## config.mk

```make
export PLATFORM = asap7
export DESIGN_NAME = multicycle_ctrl_fsm
export DESIGN_NICKNAME = d
export VERILOG_FILES = /design/src/rtl/riscv_ctrl_pkg.sv /design/src/rtl/mem_wait_timer.sv /design/src/rtl/multicycle_ctrl_fsm.sv
export SDC_FILE = /design/constraint.sdc
export NUM_CORES = 1
export LEC_CHECK = 0
export BUFFER_PORTS_ARGS = -buffer_cell BUFx2_ASAP7_75t_R
export CAP_MARGIN = 20
export CORE_UTILIZATION = 45
export CORNER = TC
export DETAILED_ROUTE_END_ITERATION = 16
export PLACE_DENSITY_LB_ADDON = 0.05
export SYNTH_ARGS = -nofsm -noshare
export SYNTH_HDL_FRONTEND = slang
export SYNTH_SLANG_ARGS = --single-unit
```

## constraint.sdc

```tcl
# times in ps, capacitances in fF
create_clock -name clk -period 360 [get_ports clk]
set_input_delay 18 -clock clk [delete_from_list [all_inputs] [get_ports clk]]
set_output_delay 18 -clock clk [all_outputs]
set_load 3 [all_outputs]
```

## src/rtl/riscv_ctrl_pkg.sv

```systemverilog
// riscv_ctrl_pkg
// Shared constants for the RV32 subset (R-type, lw, sw, beq) multicycle
// controller, ALU control and datapath: major opcodes, controller state
// encodings and the ALU operand/operation select codes.
// No ports (package).
package riscv_ctrl_pkg;

    // Major opcodes, IR[6:0]
    localparam logic [6:0] OP_R   = 7'b0110011;
    localparam logic [6:0] OP_LW  = 7'b0000011;
    localparam logic [6:0] OP_SW  = 7'b0100011;
    localparam logic [6:0] OP_BEQ = 7'b1100011;

    // ALU operation requests handed to ALU control
    localparam logic [1:0] ALU_OP_ADD   = 2'b00;
    localparam logic [1:0] ALU_OP_SUB   = 2'b01;
    localparam logic [1:0] ALU_OP_FUNCT = 2'b10;

    // ALU operand B selects
    localparam logic [1:0] ALUB_RS2  = 2'b00;
    localparam logic [1:0] ALUB_FOUR = 2'b01;
    localparam logic [1:0] ALUB_IMM  = 2'b10;

    // Controller states; the encoding is visible on the debug port
    typedef enum logic [3:0] {
        ST_FETCH    = 4'd0,
        ST_DECODE   = 4'd1,
        ST_EXEC_R   = 4'd2,
        ST_WB_R     = 4'd3,
        ST_MEM_ADDR = 4'd4,
        ST_MEM_RD   = 4'd5,
        ST_WB_MEM   = 4'd6,
        ST_MEM_WR   = 4'd7,
        ST_BRANCH   = 4'd8,
        ST_ERROR    = 4'd9
    } ctrlState_t;

    // States that hold a memory request open
    function automatic logic isMemState(input ctrlState_t s);
        return (s == ST_FETCH) || (s == ST_MEM_RD) || (s == ST_MEM_WR);
    endfunction

endpackage

```

## src/rtl/mem_wait_timer.sv

```systemverilog
// mem_wait_timer
// Counts cycles a memory request has been waiting for ready and flags the
// cycle on which the wait budget runs out.
// Ports:
//   clk      in   clock, rising edge
//   rst_n    in   async reset, active-low
//   clear    in   restart the count (no request open, or request completing)
//   enable   in   request open and memory not ready this cycle
//   timeout  out  this is the WAIT_MAX-th consecutive unanswered cycle
module mem_wait_timer #(
    parameter int WAIT_MAX = 15
) (
    input  logic clk,
    input  logic rst_n,
    input  logic clear,
    input  logic enable,
    output logic timeout
);

    localparam int CW = $clog2(WAIT_MAX + 1);

    logic [CW-1:0] waitCount;

    // The count holds the number of unanswered cycles already spent, so the
    // current cycle is the last one allowed when it equals WAIT_MAX-1.
    assign timeout = enable && (waitCount == CW'(WAIT_MAX - 1));

    // Clear has priority; the controller never asserts both at once.
    always_ff @(posedge clk or negedge rst_n) begin
        if (!rst_n) begin
            waitCount <= '0;
        end else if (clear) begin
            waitCount <= '0;
        end else if (enable) begin
            waitCount <= waitCount + CW'(1);
        end
    end

endmodule

```

## src/rtl/multicycle_ctrl_fsm.sv

```systemverilog
// multicycle_ctrl_fsm
// Moore sequencer for the multicycle RV32 subset datapath (R-type, lw, sw,
// beq) sharing one ALU and one memory port. Steps each instruction through
// fetch/decode/execute/memory/write-back, drives the datapath selects and
// the memory request, and parks in a sticky ERROR state on an unsupported
// opcode or a memory wait that exceeds WAIT_MAX cycles.
// Ports:
//   clk, rst_n            clock (rising) and async active-low reset
//   opcode                IR[6:0], looked at only in DECODE and MEM_ADDR
//   mem_ready             memory completes the open request this cycle
//   pc_write, branch      unconditional / zero-qualified PC load
//   pc_src                0 = ALU result, 1 = ALUOut
//   ir_write              load IR from memory read data
//   i_or_d                memory address 0 = PC, 1 = ALUOut
//   mem_req, mem_we       memory request and its write qualifier
//   mem_to_reg, reg_write register write data select and enable
//   alu_src_a, alu_src_b  ALU operand selects
//   alu_op                ALU operation request
//   illegal, timeout_err  sticky error flags
//   state_o               current state encoding (debug)
//   retired               completed instruction count, wraps
module multicycle_ctrl_fsm
    import riscv_ctrl_pkg::*;
#(
    parameter int WAIT_MAX = 15,
    parameter int CNT_W    = 32
) (
    input  logic             clk,
    input  logic             rst_n,
    input  logic [6:0]       opcode,
    input  logic             mem_ready,
    output logic             pc_write,
    output logic             branch,
    output logic             pc_src,
    output logic             ir_write,
    output logic             i_or_d,
    output logic             mem_req,
    output logic             mem_we,
    output logic             mem_to_reg,
    output logic             reg_write,
    output logic             alu_src_a,
    output logic [1:0]       alu_src_b,
    output logic [1:0]       alu_op,
    output logic             illegal,
    output logic             timeout_err,
    output logic [3:0]       state_o,
    output logic [CNT_W-1:0] retired
);

    ctrlState_t state;
    logic       memPhase;
    logic       timerClear;
    logic       timerEnable;
    logic       memTimeout;

    assign memPhase    = isMemState(state);
    assign timerEnable = memPhase & ~mem_ready;
    assign timerClear  = ~memPhase | mem_ready;
    assign state_o     = state;

    mem_wait_timer #(
        .WAIT_MAX (WAIT_MAX)
    ) uWaitTimer (
        .clk     (clk),
        .rst_n   (rst_n),
        .clear   (timerClear),
        .enable  (timerEnable),
        .timeout (memTimeout)
    );

    // Datapath controls decoded from the state register. Reset itself lands
    // in FETCH, so the memory request and the fetch-completion strobes are
    // qualified by rst_n: an access aborted by reset drops its request at
    // once and no IR or PC update can slip out while reset is held.
    always_comb begin
        pc_write   = 1'b0;
        branch     = 1'b0;
        pc_src     = 1'b0;
        ir_write   = 1'b0;
        i_or_d     = 1'b0;
        mem_req    = 1'b0;
        mem_we     = 1'b0;
        mem_to_reg = 1'b0;
        reg_write  = 1'b0;
        alu_src_a  = 1'b0;
        alu_src_b  = ALUB_RS2;
        alu_op     = ALU_OP_ADD;
        case (state)
            ST_FETCH: begin
                mem_req   = rst_n;
                alu_src_b = ALUB_FOUR;
                ir_write  = rst_n & mem_ready;
                pc_write  = rst_n & mem_ready;
            end
            ST_DECODE: begin
                alu_src_b = ALUB_IMM;
            end
            ST_EXEC_R: begin
                alu_src_a = 1'b1;
                alu_op    = ALU_OP_FUNCT;
            end
            ST_WB_R: begin
                reg_write = 1'b1;
            end
            ST_MEM_ADDR: begin
                alu_src_a = 1'b1;
                alu_src_b = ALUB_IMM;
            end
            ST_MEM_RD: begin
                mem_req = rst_n;
                i_or_d  = 1'b1;
            end
            ST_WB_MEM: begin
                reg_write  = 1'b1;
                mem_to_reg = 1'b1;
            end
            ST_MEM_WR: begin
                mem_req = rst_n;
                mem_we  = rst_n;
                i_or_d  = 1'b1;
            end
            ST_BRANCH: begin
                alu_src_a = 1'b1;
                alu_op    = ALU_OP_SUB;
                branch    = 1'b1;
                pc_src    = 1'b1;
            end
            default: begin
            end
        endcase
    end

    // State sequencing, retired-instruction count and sticky error flags.
    // A memory state leaves on mem_ready even in the cycle the wait budget
    // expires; only an unanswered final cycle diverts to ERROR.
    always_ff @(posedge clk or negedge rst_n) begin
        if (!rst_n) begin
            state       <= ST_FETCH;
            retired     <= '0;
            illegal     <= 1'b0;
            timeout_err <= 1'b0;
        end else begin
            case (state)
                ST_FETCH: begin
                    if (mem_ready) begin
                        state <= ST_DECODE;
                    end else if (memTimeout) begin
                        state       <= ST_ERROR;
                        timeout_err <= 1'b1;
                    end
                end
                ST_DECODE: begin
                    if (opcode == OP_R) begin
                        state <= ST_EXEC_R;
                    end else if ((opcode == OP_LW) || (opcode == OP_SW)) begin
                        state <= ST_MEM_ADDR;
                    end else if (opcode == OP_BEQ) begin
                        state <= ST_BRANCH;
                    end else begin
                        state   <= ST_ERROR;
                        illegal <= 1'b1;
                    end
                end
                ST_EXEC_R: begin
                    state <= ST_WB_R;
                end
                ST_WB_R: begin
                    state   <= ST_FETCH;
                    retired <= retired + CNT_W'(1);
                end
                // Opcode is looked at again here; anything other than a load
                // or store at this point is treated as illegal.
                ST_MEM_ADDR: begin
                    if (opcode == OP_LW) begin
                        state <= ST_MEM_RD;
                    end else if (opcode == OP_SW) begin
                        state <= ST_MEM_WR;
                    end else begin
                        state   <= ST_ERROR;
                        illegal <= 1'b1;
                    end
                end
                ST_MEM_RD: begin
                    if (mem_ready) begin
                        state <= ST_WB_MEM;
                    end else if (memTimeout) begin
                        state       <= ST_ERROR;
                        timeout_err <= 1'b1;
                    end
                end
                ST_WB_MEM: begin
                    state   <= ST_FETCH;
                    retired <= retired + CNT_W'(1);
                end
                ST_MEM_WR: begin
                    if (mem_ready) begin
                        state   <= ST_FETCH;
                        retired <= retired + CNT_W'(1);
                    end else if (memTimeout) begin
                        state       <= ST_ERROR;
                        timeout_err <= 1'b1;
                    end
                end
                ST_BRANCH: begin
                    state   <= ST_FETCH;
                    retired <= retired + CNT_W'(1);
                end
                ST_ERROR: begin
                    state <= ST_ERROR;
                end
                default: begin
                    state <= ST_ERROR;
                end
            endcase
        end
    end

endmodule

```

## asap7_excerpts/config.mk

```make
# Some lines of asap7/config.mk
# A value set with ?= is a default, which the design's own settings replace.
export DONT_USE_CELLS          = *x1p*_ASAP7* *xp*_ASAP7*
export DONT_USE_CELLS          += SDF* ICG*
export IO_PLACER_H             ?= M4
export IO_PLACER_V             ?= M5
export PLACE_DENSITY ?= 0.60
export MIN_ROUTING_LAYER       ?= M2
export MIN_CLK_ROUTING_LAYER   ?= M4
export MAX_ROUTING_LAYER       ?= M7
```

## asap7_excerpts/tech.lef

```lef
# Some lines of asap7/lef/asap7_tech_1x_201209.lef
LAYER M2
  TYPE ROUTING ;
  DIRECTION HORIZONTAL ;
  WIDTH 0.018 ;
  PITCH 0.045 0.036 ;
END M2
LAYER M3
  TYPE ROUTING ;
  DIRECTION VERTICAL ;
  PITCH 0.036 ;
  WIDTH 0.018 ;
END M3
LAYER M4
  TYPE ROUTING ;
  DIRECTION HORIZONTAL ;
  PITCH 0.048 ;
  WIDTH 0.024 ;
END M4
LAYER M5
  TYPE ROUTING ;
  DIRECTION VERTICAL ;
  PITCH 0.048 ;
  WIDTH 0.024 ;
END M5
LAYER M6
  TYPE ROUTING ;
  DIRECTION HORIZONTAL ;
  PITCH 0.064 ;
  WIDTH 0.032 ;
END M6
LAYER M7
  TYPE ROUTING ;
  DIRECTION VERTICAL ;
  PITCH 0.064 ;
  WIDTH 0.032 ;
  TYPE ROUTING ;
  DIRECTION VERTICAL ;
END M7
# Some lines of asap7/lef/asap7sc7p5t_28_R_1x_220121a.lef
SITE asap7sc7p5t
  CLASS CORE ;
  SIZE 0.054 BY 0.270 ;
END asap7sc7p5t
```

## asap7_excerpts/setRC.tcl

```tcl
# Some lines of asap7/setRC.tcl
# Resistance in kohm and capacitance in fF, per um of wire. Final timing uses extracted values instead.
set_layer_rc -layer M2 -resistance 4.62311E-02 -capacitance 1.84542E-01
set_layer_rc -layer M3 -resistance 3.63251E-02 -capacitance 1.53955E-01
set_layer_rc -layer M4 -resistance 2.03083E-02 -capacitance 1.89434E-01
set_layer_rc -layer M5 -resistance 1.93005E-02 -capacitance 1.71593E-01
set_layer_rc -layer M6 -resistance 1.18619E-02 -capacitance 1.76146E-01
set_layer_rc -layer M7 -resistance 1.25311E-02 -capacitance 1.47030E-01
set_wire_rc -signal -resistance 3.23151E-02 -capacitance 1.73323E-01
set_wire_rc -clock -resistance 5.13971E-02 -capacitance 1.44549E-01
```

## asap7_excerpts/cells.lib

```liberty
/* Parts of the Liberty data used for synthesis and timing (excerpt, values as in the source).
   Cells: for some kinds of gate, the type with the most instances after synthesis (run 1). It also
   covers part of the worst setup path after synthesis (run 1). Some of that path's arcs have their
   delay table, with only the index points near the path's slews and loads. Where several tables fit
   an arc's edges, the slowest sets its delay; tables that set no delay on this path are left out.
   The other tables are samples, cut to their first index points. All files have the units and
   conditions of the first. Other cells, attributes and tables are omitted. */
/* asap7/lib/NLDM/asap7sc7p5t_INVBUF_RVT_TT_nldm_220122.lib.gz */
library (asap7sc7p5t_INVBUF_RVT_TT_nldm_211120) {
  delay_model : table_lookup;
  capacitive_load_unit (1,ff);
  leakage_power_unit : "1pW";
  time_unit : "1ps";
  voltage_unit : "1V";
  input_threshold_pct_fall : 50;
  input_threshold_pct_rise : 50;
  nom_temperature : 25;
  nom_voltage : 0.7;
  output_threshold_pct_fall : 50;
  output_threshold_pct_rise : 50;
  slew_lower_threshold_pct_fall : 10;
  slew_lower_threshold_pct_rise : 10;
  slew_upper_threshold_pct_fall : 90;
  slew_upper_threshold_pct_rise : 90;
  operating_conditions (PVT_0P7V_25C) {
    process : 1;
    temperature : 25;
    voltage : 0.7;
  }
  cell (INVx1_ASAP7_75t_R) {
    area : 0.04374;
    leakage_power () {
      value : 51.1588;
    }
    pin (Y) {
      direction : output;
      function : "!A";
    }
    pin (A) {
      direction : input;
      capacitance : 0.619928;
    }
  }
}
/* asap7/lib/NLDM/asap7sc7p5t_SEQ_RVT_TT_nldm_220123.lib */
library (asap7sc7p5t_SEQ_RVT_TT_nldm_220123) {
  lu_table_template (delay_template_7x7) {
    variable_1 : input_net_transition;
    variable_2 : total_output_net_capacitance;
  }
  power_lut_template (passive_power_template_7x1) {
    variable_1 : input_transition_time;
  }
  cell (DFFASRHQNx1_ASAP7_75t_R) {
    area : 0.37908;
    leakage_power () {
      value : 288.555;
    }
    pin (QN) {
      direction : output;
      function : "IQN";
      timing () {
        related_pin : "CLK";
        timing_sense : non_unate;
        timing_type : rising_edge;
        cell_fall (delay_template_7x7) {
          index_1 ("5, 10, 20");
          index_2 ("1.44, 2.88, 5.76, 11.52");
          values ( \
            "58.133, 67.2161, 80.6453, 102.26", \
            "59.8579, 68.9454, 82.3745, 103.994", \
            "63.2169, 72.3062, 85.7377, 107.359" \
          );
        }
      }
    }
    pin (CLK) {
      direction : input;
      capacitance : 0.462899;
      internal_power () {
        when : "(!D * !RESETN * !SETN * !QN)";
        rise_power (passive_power_template_7x1) {
          index_1 ("5, 10, 20");
          values ( \
            "0.267014, 0.264108, 0.259228" \
          );
        }
      }
    }
    pin (D) {
      direction : input;
      capacitance : 0.561679;
    }
    pin (RESETN) {
      direction : input;
      capacitance : 0.73979;
    }
    pin (SETN) {
      direction : input;
      capacitance : 1.07945;
    }
    ff (IQN,IQNN) {
      clear : "!SETN";
      clocked_on : "CLK";
      next_state : "!D";
      preset : "!RESETN";
    }
  }
}
/* asap7/lib/NLDM/asap7sc7p5t_SIMPLE_RVT_TT_nldm_211120.lib.gz */
library (asap7sc7p5t_SIMPLE_RVT_TT_nldm_211120) {
  lu_table_template (delay_template_7x7_x1) {
    variable_1 : input_net_transition;
    variable_2 : total_output_net_capacitance;
  }
  power_lut_template (power_template_7x7_x1) {
    variable_1 : input_transition_time;
    variable_2 : total_output_net_capacitance;
  }
  cell (OR3x1_ASAP7_75t_R) {
    area : 0.08748;
    leakage_power () {
      value : 98.7865;
    }
    pin (Y) {
      direction : output;
      function : "(A) + (B) + (C)";
      timing () {
        related_pin : "A";
        timing_sense : positive_unate;
        timing_type : combinational;
        cell_fall (delay_template_7x7_x1) {
          index_1 ("40, 80, 160");
          index_2 ("0.72, 1.44, 2.88");
          values ( \
            "35.1281, 38.7962, 44.7739", \
            "43.2963, 47.0516, 53.1983", \
            "55.0486, 59.0514, 65.3853" \
          );
        }
      }
    }
    pin (A) {
      direction : input;
      capacitance : 0.591509;
    }
    pin (B) {
      direction : input;
      capacitance : 0.553062;
    }
    pin (C) {
      direction : input;
      capacitance : 0.553348;
    }
  }
  cell (OR4x2_ASAP7_75t_R) {
    area : 0.11664;
    pin (Y) {
      direction : output;
      function : "(A) + (B) + (C) + (D)";
      timing () {
        related_pin : "D";
        timing_sense : positive_unate;
        timing_type : combinational;
        cell_fall (delay_template_7x7_x1) {
          index_1 ("10, 20, 40");
          index_2 ("1.44, 2.88, 5.76, 11.52");
          values ( \
            "46.4845, 51.2015, 58.6112, 70.5957", \
            "48.3462, 53.0483, 60.4721, 72.4576", \
            "51.7087, 56.423, 63.8221, 75.8434" \
          );
        }
      }
    }
    pin (A) {
      direction : input;
      capacitance : 0.594252;
    }
    pin (B) {
      direction : input;
      capacitance : 0.551577;
    }
    pin (C) {
      direction : input;
      capacitance : 0.548324;
    }
    pin (D) {
      direction : input;
      capacitance : 0.565738;
    }
  }
  cell (XNOR2x1_ASAP7_75t_R) {
    area : 0.17496;
    pin (Y) {
      direction : output;
      function : "(A * B) + (!A * !B)";
      timing () {
        related_pin : "B";
        timing_sense : negative_unate;
        timing_type : combinational;
        when : "!A";
        cell_rise (delay_template_7x7_x1) {
          index_1 ("20, 40");
          index_2 ("0.72, 1.44, 2.88");
          values ( \
            "13.9732, 17.0987, 22.7931", \
            "17.5456, 21.2578, 27.8276" \
          );
        }
      }
    }
    pin (A) {
      direction : input;
      capacitance : 1.51956;
    }
    pin (B) {
      direction : input;
      capacitance : 1.51635;
    }
  }
  cell (XNOR2x2_ASAP7_75t_R) {
    area : 0.16038;
    leakage_power () {
      value : 236.537;
    }
    pin (Y) {
      direction : output;
      function : "(A * B) + (!A * !B)";
      internal_power () {
        related_pin : "B";
        when : "!A";
        rise_power (power_template_7x7_x1) {
          index_1 ("5, 10");
          index_2 ("1.44, 2.88, 5.76");
          values ( \
            "0.489691, 0.497529, 0.505231", \
            "0.485732, 0.493245, 0.500665" \
          );
        }
      }
    }
    pin (A) {
      direction : input;
      capacitance : 0.972655;
    }
    pin (B) {
      direction : input;
      capacitance : 0.940348;
    }
  }
}
```

Cells and area after synthesis (run 1), for the excerpt's cell types
Cells by type: INVx1 (number 45, area of all instances 1.968 sq um); DFFASRHQNx1 (number 42, area of all instances 15.921 sq um); XNOR2x2 (number 26, area of all instances 4.170 sq um); OR3x1 (number 20, area of all instances 1.750 sq um); XNOR2x1 (number 3, area of all instances 0.525 sq um); OR4x2 (number 2, area of all instances 0.233 sq um); other types (22) (number 107, area of all instances 10.468 sq um); all cells (number 245, area of all instances 35.036 sq um).

Worst setup path after synthesis (run 1), arc by arc
No wires, ideal clock.

Kind: flip-flop to flip-flop. Clock arrival at the launching flip-flop: 0.0 ps.

Arcs: DFFASRHQNx1 (timing arc CLK to QN, edge in and out rise to fall, slew at the input 0.0 ps, load 3.29 fF, arc delay 67.4 ps); OR3x1 (timing arc A to Y, edge in and out fall to fall, slew at the input 40.7 ps, load 1.67 fF, arc delay 39.9 ps); OR4x2 (timing arc D to Y, edge in and out fall to fall, slew at the input 18.9 ps, load 3.64 fF, arc delay 54.8 ps); OR5x1 (timing arc D to Y, edge in and out fall to fall, slew at the input 25.5 ps, load 3.63 fF, arc delay 63.7 ps); OR5x1 (timing arc D to Y, edge in and out fall to fall, slew at the input 36.4 ps, load 1.52 fF, arc delay 55.7 ps); XNOR2x1 (timing arc B to Y, edge in and out fall to rise, slew at the input 22.2 ps, load 0.56 fF, arc delay 13.7 ps).

Arrival time: 295.2 ps. Required time: 331.7 ps. Slack: 36.5 ps.

==> out/metrics.yaml, run 1 <==
worst-path-max-fanout: 14
reg2reg_depth: 5
p_int_mw: 0.125
worst_pin_slew_ps: 130
rsz0062_at_grt: "no"
ys_types: 28
die_w_um: 10.8
clk_path_buf_depth: 2
place.gp.congestion: 0.537
seqPwrFrac_pct: 57.6
fillers: 430
finalPower_mw: 0.177
final.min_clock_period_ps: 324
r2r-start: "retired[1]$_DFFE_PN0P_"
numCtsBuffers: 5
m4_length_um: 66
synth_flop_cell: "DFFASRHQNx1"
worst_slew_margin_rel_pct: 59.3
fmax_mhz: 3090
grt_usage_pct: 7.46
irDropWorstVdd_mv: 1.50
numPlacedInstances: 406
placed_area_um2: 42.9
switchingPower_mw: 0.0521
violations: "hold timing"
wl_m3_um: 312
wl_m2_um: 249
port_buffers: 61
async_flop_share_pct: 100
die-area_um2: 117
yosys_warnings: 1
critPathLaunch: "retired[1]$_DFFE_PN0P_"
multiInputGateArea_um2: 16.1
syn_area_um2: 35.0
regArea_um2: 15.9
final_cell_area_um2: 43.5
netlist_instances: 245
startpoint_type: "flop"
cap_violations: 0
nets: 360
pwr-share-clk_pct: 36.6
critPathCaptureType: "flop"
pre_cts_slack_ps: 39.9
final_util_pct: 57.6
ff2ff_setup_slack_ps: 36
stdcell_count: 415
finalClockSkew_ps: 5.95
dp_hpwl_um: 504
post-route-period-util_pct: 90.0
rows: 32
ant_nets: 0
core_um2: 75.6
synth.avg_cell_area_um2: 0.143
vias: 2545
fin_hold_ws_ps: -1.53
p_leak_nw: 38.7
wl_um: 668
yosysMostFrequentCell: "INVx1"
synth_common_cells: "45 x INVx1, 42 x DFFASRHQNx1, 26 x XNOR2x2, 20 x OR3x1, 16 x OR4x1"
io_pins: 62
switching_share_pct: 29.4
synthTopCellsByArea: "DFFASRHQNx1 45%, XNOR2x2 12%, INVx1 5.6%, OR3x1 5.0%, OR4x1 4.7%"
grt_max_degree: 43
avgViaCountPerCell: 6.13
cts_tree: "done"
drc_errors: 0
wire_per_inst_um: 1.61
fin_ws_ps: 36.0
diodes: 0
finalMaxSlewViolations: 0
dr.first_iter.drc_count: 41
hold_class: "in -> async"
fin_tns_setup_ps: 0
cts_root_buf: "BUFx2"
ys_ff_latch: 42
yosysTopAreaCell: "DFFASRHQNx1"
grt_overflow: 0
clock_sinks: 42
clk-insertion-delay-late_ps: 55
die-height_um: 10.8
drive_above_1_share_pct: 37.6
worst_setup_hold_path_clk_slew_ps: 37
first_pass_iters: 3
run_status: "finished, violations left"
critPathCapture: "retired[25]$_DFFE_PN0P_"
synth-seq-area-share_pct: 45.4
syn2layout_area_growth_pct: 24.2
p_per_area_nw_per_um2: 4070
crit_arrival_ps: 365
synth_top_area_share_pct: 45.4
grt_pass1_wl_um: 1110
cp.required_ps: 401
setup_viol: 0
cts_max_level: 2
p_comb_share_pct: 5.8
hold_viol_final: 3
initial_core_util_pct: 46.4
setup.worst_path.class: "reg -> reg"
first_global_vias: 2444
r2r_end: "retired[25]$_DFFE_PN0P_"
[repair_timing]
action                    in CTS  in global routing
resized for setup              0                  0
hold endpoints to repair       1                  0
hold buffers                   1                  0
setup buffers                  0                  0
[metal layers]
| metal | GRT usage (%) | part of all wire [%] | vias to the layer above |
|---|---|---|---|
| M1 | - | - | 972 |
| M2 | 16.9 | 37 | 1371 |
| M3 | 14.0 | 47 | 157 |
| M4 | 3.21 | 9.9 | 45 |
| M5 | 2.67 | 5.8 | 0 |
| M6 | 0 | 0 | 0 |
| M7 | 0 | 0 | - |
[placed cells by master, fill, tap and decap left out, drive strengths merged]
cell type / n
INV: 47
XNOR2: 29
NOR2: 7
AO221: 1
TIEHI: 42
OR4: 18
DFFASRHQN: 42
AND2: 9
XOR2: 2
NAND2: 6
AO21: 5
OA21: 6
BUF: 77
AO31: 1
OR2: 4
OAI21: 7
OR3: 20
AO32: 1
OR5: 9
AOI21: 1
AND4: 5
OA211: 2
AND3: 10
[power by group through the flow]
stage / clock network [mW] / logic, mW / registers, mW
finish: 0.0648 / 0.0103 / 0.102
global route: 0.0702 / 0.0113 / 0.102
CTS: 0.0668 / 0.0102 / 0.102
detailed placement: 0 / 0.0100 / 0.106
global placement: 0 / 0.0100 / 0.106
floorplan: 0 / 0.00473 / 0.106
[worst min-delay path by stage]
stage,startpoint,to,depth (start not counted)
floorplan,rst_n,illegal$_DFFE_PN0P_,0
global placement,illegal$_DFFE_PN0P_,illegal$_DFFE_PN0P_,1
detailed placement,illegal$_DFFE_PN0P_,illegal$_DFFE_PN0P_,1
CTS,rst_n,retired[14]$_DFFE_PN0P_,2
global route,rst_n,uWaitTimer.waitCount[1]$_DFF_PN0_,2
finish,rst_n,uWaitTimer.waitCount[2]$_DFF_PN0_,2
[final cells by class]
cell class / instances / share of cell area (%)
tie cells: 42 / 4.22
inverters: 46 / 4.66
clock buffers: 7 / 1.17
well taps: 64 / 4.29
flip-flops and latches: 42 / 36.6
repair buffers: 70 / 12.0
multi-input cells: 143 / 36.9
clock inverters: 1 / 0.168
[critical path, cell delays in order (launching register included)]
cell and delay (ps):
DFFASRHQNx1 80, OR3x1 48, OR5x1 51, AO31x2 41, OR5x2 61, XNOR2x2 30
[state kept, by name (all words and copies together) (netlist names)]
name                  cells
retired                  32
illegal                   1
state_o                   4
uWaitTimer.waitCount      4
timeout_err               1
[cells by family after synthesis]
kind of cell | share of synthesized area (%)
buf+inv | 8.57
flops | 45.4
simple gates | 23.8
xor+xnor | 14.3
compound gates | 7.74
other cells | 0.125
Power figures use the tool's default switching activity.
==> run 2: changes to the inputs <==
--- a/config.mk
+++ b/config.mk
@@ -5,6 +5,7 @@
 export SDC_FILE = /design/constraint.sdc
 export NUM_CORES = 1
 export LEC_CHECK = 0
+export ABC_AREA = 1
 export BUFFER_PORTS_ARGS = -buffer_cell BUFx2_ASAP7_75t_R
 export CAP_MARGIN = 20
 export CORE_UTILIZATION = 45
==> out/metrics.yaml, run 2 <==
run_status: "completed"  # was finished, violations left
synth_flop_cell: "DFFASRHQNx1"  # unchanged
fmax_mhz: 2970  # was 3090 MHz
fillers: 558  # was 430
avgViaCountPerCell: 5.70  # was 6.13
synth.avg_cell_area_um2: 0.133  # was 0.143 um^2
cts_setup_buffers: 0  # unchanged
setup_viol: 0  # unchanged
switchingPower_mw: 0.0538  # was 0.0521 mW
ys_types: 30  # was 28
finalMaxSlewViolations: 0  # unchanged
worst_setup_hold_path_clk_slew_ps: 39  # was 37 ps
first_pass_iters: 4  # was 3
cts_root_buf: "BUFx2"  # unchanged
pwr-share-clk_pct: 37.8  # was 36.6%
final.min_clock_period_ps: 337  # was 324 ps
grt_pass1_wl_um: 1260  # was 1110 um
use_m2_pct: 15.1  # was 16.9%
synth-seq-area-share_pct: 36.9  # was 45.4%
yosysMostFrequentCell: "INVx1"  # unchanged
dr.first_iter.drc_count: 67  # was 41
die-height_um: 11.8  # was 10.8 um
p_per_area_nw_per_um2: 3440  # was 4070 nW/um^2
startpoint_type: "flop"  # unchanged
critPathCaptureType: "primary output"  # was flop
final_common_cell: "BUFx2"  # unchanged
clk_path_buf_depth: 2  # unchanged
rows: 35  # was 32
fin_tns_setup_ps: 0  # unchanged
grt_overflow: 0  # unchanged
synth_top_area_share_pct: 36.9  # was 45.4%
irDropWorstVdd_mv: 1.32  # was 1.50 mV
syn_area_um2: 43.1  # was 35.0 um^2
use_m4_pct: 2.79  # was 3.21%
cap_violations: 0  # unchanged
async_flop_share_pct: 100  # unchanged
initial_core_util_pct: 46.9  # was 46.4%
nets: 440  # was 360
cts_max_level: 2  # unchanged
die_w_um: 11.8  # was 10.8 um
yosys_warnings: 1  # unchanged
synth_common_cells: "55 x INVx1, 45 x NOR2x1, 42 x DFFASRHQNx1, 40 x NAND2x1, 19 x XOR2x2"  # was 45 x INVx1, 42 x DFFASRHQNx1, 26 x XNOR2x2, 20 x OR3x1, 16 x OR4x1
final_cell_area_um2: 51.2  # was 43.5 um^2
io_pins: 62  # unchanged
drive_above_1_share_pct: 28.5  # was 37.6%
setup.worst_path.class: "reg -> out"  # was reg -> reg
clock_sinks: 42  # unchanged
finalPower_mw: 0.176  # was 0.177 mW
dp_hpwl_um: 604  # was 504 um
die-area_um2: 139  # was 117 um^2
synthTopCellsByArea: "DFFASRHQNx1 37%, NOR2x1 9.1%, NAND2x1 8.1%, XOR2x2 7.1%, INVx1 5.6%"  # was DFFASRHQNx1 45%, XNOR2x2 12%, INVx1 5.6%, OR3x1 5.0%, OR4x1 4.7%
grt_usage_pct: 7.01  # was 7.46%
switching_share_pct: 30.5  # was 29.4%
seqPwrFrac_pct: 56.2  # was 57.6%
cts_tree: "done"  # unchanged
numCtsBuffers: 5  # unchanged
hold_class: "in -> reg"  # was in -> async
worst_slew_margin_rel_pct: 61.9  # was 59.3%
crit_arrival_ps: 319  # was 365 ps
cp.required_ps: 342  # was 401 ps
p_leak_nw: 45.4  # was 38.7 nW
fin_hold_ws_ps: 3.84  # was -1.53 ps
p_comb_share_pct: 6.1  # was 5.8%
worst-path-max-fanout: 8  # was 14
core_um2: 91.9  # was 75.6 um^2
grt-busiest-layer: "M2"  # unchanged
post-route-period-util_pct: 93.5  # was 90.0%
finalClockSkew_ps: 5.49  # was 5.95 ps
place.gp.congestion: 0.534  # was 0.537
drc_errors: 0  # unchanged
largest_register_ffs: 32  # unchanged
ys_ff_latch: 42  # unchanged
placed_area_um2: 50.3  # was 42.9 um^2
first_global_vias: 2753  # was 2,444
yosysTopAreaCell: "DFFASRHQNx1"  # unchanged
rsz0062_at_grt: "no"  # unchanged
hold_viol_final: 0  # was 3
wl_um: 764  # was 668 um
wire_per_inst_um: 1.52  # was 1.61 um
clk-insertion-delay-late_ps: 55  # about the same
grt_max_degree: 38  # was 43
vias: 2858  # was 2,545
grt_use_m3_pct: 14.2  # was 14.0%
regMostFlops: "retired"  # unchanged
diodes: 0  # unchanged
worst_pin_slew_ps: 122  # was 130 ps
layout_common_cells: "72 x BUFx2, 55 x INVx1, 45 x NOR2x1"  # was 69 x BUFx2, 45 x INVx1, 42 x DFFASRHQNx1, 42 x TIEHIx1, 26 x XNOR2x2
syn2layout_area_growth_pct: 18.7  # was 24.2%
netlist_instances: 324  # was 245
ant_nets: 0  # unchanged
p_int_mw: 0.122  # was 0.125 mW
port_buffers: 61  # unchanged
run 2: cell families (layout without fill, tap and decap cells):
group,after synthesis,count (layout),synth area share [%]
flops,42,42,36.9
other cells,1,42,0.101
simple gates,148,148,34.0
compound gates,32,32,7.71
buf+inv,72,138,10.1
xor+xnor,29,29,11.1
run 2: path summary, 6_finish.rpt:
kind	slack (ps)	start	cells after the start	to
min reg2reg	54	illegal$_DFFE_PN0P_	1	illegal$_DFFE_PN0P_
max	23	state_o[1]$_DFF_PN0_	6	alu_src_a
max in group asynchronous	295	rst_n	4	retired[21]$_DFFE_PN0P_
min in group asynchronous	6	rst_n	4	state_o[1]$_DFF_PN0_
min	4	mem_ready	4	state_o[1]$_DFF_PN0_
max reg2reg	34	state_o[1]$_DFF_PN0_	6	retired[7]$_DFFE_PN0P_
run 2: per-layer routing:
layer / wire length [um] / share of wire, %
M5: 32 / 4.2
M4: 66 / 8.6
M7: 0 / 0
M3: 373 / 49
M2: 291 / 38
M6: 0 / 0
run 2: critical path, cell delays in order (launching register included):
cell         delay (ps)
DFFASRHQNx1         100
NAND2x1              35
INVx1                19
NAND2x1              24
INVx1                25
OR3x1                35
BUFx2                25
run 2: power by group through the flow:
stage               combinational, mW  sequential (mW)  clock [mW]
finish                         0.0107           0.0989      0.0665
detailed placement            0.00988            0.103           0
CTS                            0.0106           0.0989      0.0687
global placement              0.00983            0.103           0
floorplan                     0.00446            0.103           0
global route                   0.0115           0.0988      0.0728
run 2: metrics by stage:
stage | cells | setup slack, ps | utilization (%)
floorplan | 365 | 64.2 | -
global placement | 489 | 47.5 | 54.8
detailed placement | 489 | 38.8 | 54.8
CTS | 501 | 22.3 | 55.7
global route | 501 | 6.05 | 55.7
finish | 501 | 23.3 | 55.7
run 2: area by class of cell:
| class | instances | area [um^2] | share of cell area (%) |
|---|---|---|---|
| tie cells | 42 | 1.84 | 3.59 |
| repair buffers | 70 | 5.23 | 10.2 |
| inverters | 60 | 2.78 | 5.44 |
| multi-input cells | 209 | 22.8 | 44.5 |
| well taps | 70 | 2.04 | 3.99 |
| flip-flops and latches | 42 | 15.9 | 31.1 |
| clock buffers | 7 | 0.510 | 0.997 |
| clock inverters | 1 | 0.0729 | 0.142 |
run 2: timing repair:
action | 4_1_cts | 5_1_grt
gates resized for setup | 0 | 0
hold endpoints to repair | 6 | 0
hold buffers | 4 | 0
==> run 3: changes to the inputs <==
--- a/config.mk
+++ b/config.mk
@@ -11,7 +11,7 @@
 export CORE_UTILIZATION = 45
 export CORNER = TC
 export DETAILED_ROUTE_END_ITERATION = 16
-export PLACE_DENSITY_LB_ADDON = 0.05
+export PLACE_DENSITY = 0.76
 export SYNTH_ARGS = -nofsm -noshare
 export SYNTH_HDL_FRONTEND = slang
 export SYNTH_SLANG_ARGS = --single-unit
==> constraint.sdc (replaced) <==
# times in ps, capacitances in fF
create_clock -name clk -period 420 [get_ports clk]
set_input_delay 21 -clock clk [delete_from_list [all_inputs] [get_ports clk]]
set_output_delay 21 -clock clk [all_outputs]
set_load 3 [all_outputs]
==> out/metrics.yaml, run 3 (synthesis gave the netlist of run 2 again) <==
run_status: "completed"  # unchanged
critPathLaunch: "state_o[1]$_DFF_PN0_"  # unchanged
worst-path-max-fanout: 18  # was 8
wl_m2_um: 264  # was 291 um
p_int_mw: 0.109  # was 0.122 mW
wire_per_inst_um: 1.48  # was 1.52 um
numCtsBuffers: 5  # unchanged
clk-insertion-delay-late_ps: 56  # was 55 ps
cp.required_ps: 461  # was 342 ps
hold_viol_final: 0  # unchanged
reg2reg_depth: 6  # unchanged
initial_core_util_pct: 46.9  # unchanged
crit_arrival_ps: 391  # was 319 ps
pwr-share-clk_pct: 40.1  # was 37.8%
critPathCaptureType: "flop"  # was primary output
worst_pin_slew_ps: 135  # was 122 ps
grt_overflow: 0  # unchanged
p_comb_share_pct: 5.6  # was 6.1%
seqPwrFrac_pct: 54.3  # was 56.2%
worst_slew_margin_rel_pct: 57.7  # was 61.9%
ff2ff_setup_slack_ps: 70  # was 34 ps
grt_max_degree: 43  # was 38
irDropWorstVdd_mv: 1.29  # was 1.32 mV
rsz0062_at_grt: "no"  # unchanged
regMostFlops: "retired"  # unchanged
vias: 2829  # was 2,858
finalMaxSlewViolations: 0  # unchanged
r2r_end: "retired[7]$_DFFE_PN0P_"  # unchanged
dr.first_iter.drc_count: 49  # was 67
r2r-start: "state_o[1]$_DFF_PN0_"  # unchanged
avgViaCountPerCell: 5.70  # about the same
grt_pass1_wl_um: 1240  # was 1260 um
largest_register_ffs: 32  # unchanged
final_common_cell: "BUFx2"  # unchanged
p_per_area_nw_per_um2: 3060  # was 3440 nW/um^2
core_um2: 91.9  # unchanged
fin_ws_ps: 69.9  # was 23.3 ps
die-height_um: 11.8  # unchanged
wl_m3_um: 372  # was 373 um
ant_nets: 0  # unchanged
post-route-period-util_pct: 83.3
fillers: 522  # was 558
drc_errors: 0  # unchanged
cts_tree: "done"  # unchanged
finalPower_mw: 0.156  # was 0.176 mW
switching_share_pct: 30.3  # was 30.5%
rows: 35  # unchanged
finalClockSkew_ps: 5.96  # was 5.49 ps
m4_length_um: 63  # was 66 um
drive_above_1_share_pct: 27.7  # was 28.5%
grt_usage_pct: 6.78  # was 7.01%
switchingPower_mw: 0.0473  # was 0.0538 mW
syn2layout_area_growth_pct: 18.2  # was 18.7%
diodes: 0  # unchanged
dp_hpwl_um: 600  # was 604 um
setup.worst_path.class: "reg -> reg"  # was reg -> out
fmax_mhz: 2860
cts_root_buf: "BUFx2"  # unchanged
die-area_um2: 139  # unchanged
port_buffers: 61  # unchanged
nets: 435  # was 440
clk_path_buf_depth: 2  # unchanged
cap_violations: 0  # unchanged
worst_setup_hold_path_clk_slew_ps: 38  # was 39 ps
fin_tns_setup_ps: 0  # unchanged
clock_sinks: 42  # unchanged
die_w_um: 11.8  # unchanged
critPathCapture: "retired[7]$_DFFE_PN0P_"  # was alu_src_a
place.gp.congestion: 0.540  # was 0.534
cts_max_level: 2  # unchanged
wl_um: 736  # was 764 um
startpoint_type: "flop"  # unchanged
layout_common_cells: "67 x BUFx2, 55 x INVx1, 45 x NOR2x1"  # was 72 x BUFx2, 55 x INVx1, 45 x NOR2x1
io_pins: 62  # unchanged
hold_class: "in -> async"  # was in -> reg
p_leak_nw: 45.1  # was 45.4 nW
first_pass_iters: 3  # was 4
setup_viol: 0  # unchanged
pre_cts_slack_ps: 74.6  # was 38.8 ps
final.min_clock_period_ps: 350
first_global_vias: 2795  # was 2,753
[run 3: routing by layer]
layer  vias to the layer above  share of wire [%]  GRT usage [%]
M7                           -                  0              0
M6                           0                  0              0
M5                           0                4.9           2.35
M4                          43                8.6           2.27
M3                         120                 51           14.3
M2                        1536                 36           14.2
M1                        1130                  -              -
[run 3: worst min path at each step]
stage | to | slack, ps | cells after the start
final | retired[4]$_DFFE_PN0P_ | 0.6 | 2
after global routing | state_o[1]$_DFF_PN0_ | 6 | 4
after CTS | state_o[1]$_DFF_PN0_ | 6 | 4
after detailed placement | illegal$_DFFE_PN0P_ | 56 | 1
after global placement | illegal$_DFFE_PN0P_ | 56 | 1
after floorplan | illegal$_DFFE_PN0P_ | -0.2 | 0
[run 3: metrics by stage]
| stage | cells | area, um^2 | hold slack [ps] | util, % |
|---|---|---|---|---|
| finish | 496 | 51.0 | 0.563 | 55.5 |
| floorplan | 365 | 44.9 | -0.163 | - |
| detailed placement | 487 | 50.2 | 55.8 | 54.7 |
| global placement | 487 | 50.2 | 56.3 | 54.7 |
| global route | 496 | 51.0 | 6.08 | 55.5 |
| CTS | 496 | 51.0 | 5.50 | 55.5 |
[run 3: final cells by class]
cell class                      count  area, um^2  share of cell area [%]
Tie cell                           42        1.84                    3.61
Sequential cell                    42        15.9                    31.2
Clock buffer                        6       0.539                    1.06
Inverter                           60        2.78                    5.46
Tap cell                           70        2.04                    4.01
Timing Repair Buffer               65        4.90                    9.61
Multi-Input combinational cell    209        22.8                    44.7
Clock inverter                      2       0.146                   0.286
[run 3: critical path, cell delays in order (launching register included)]
cell         delay, ps
DFFASRHQNx1         99
AND4x1              57
NOR2x1              17
AOI21x1             59
BUFx6f              44
NAND2x1             19
XOR2x2              36
[run 3: timing repair]
| item | 4_1_cts | 5_1_grt |
|---|---|---|
| setup buffers | 0 | 0 |
| hold buffers | 1 | 0 |
| resized for setup | 0 | 0 |
| hold endpoints to repair | 1 | 0 |
[run 3: power groups by stage]
stage                     registers (mW)  clock network [mW]  logic, mW
final                             0.0848              0.0626    0.00871
after global routing              0.0847              0.0660    0.00941
after CTS                         0.0848              0.0631    0.00864
after detailed placement          0.0881                   0    0.00849
after global placement            0.0881                   0    0.00838
after floorplan                   0.0882                   0    0.00383
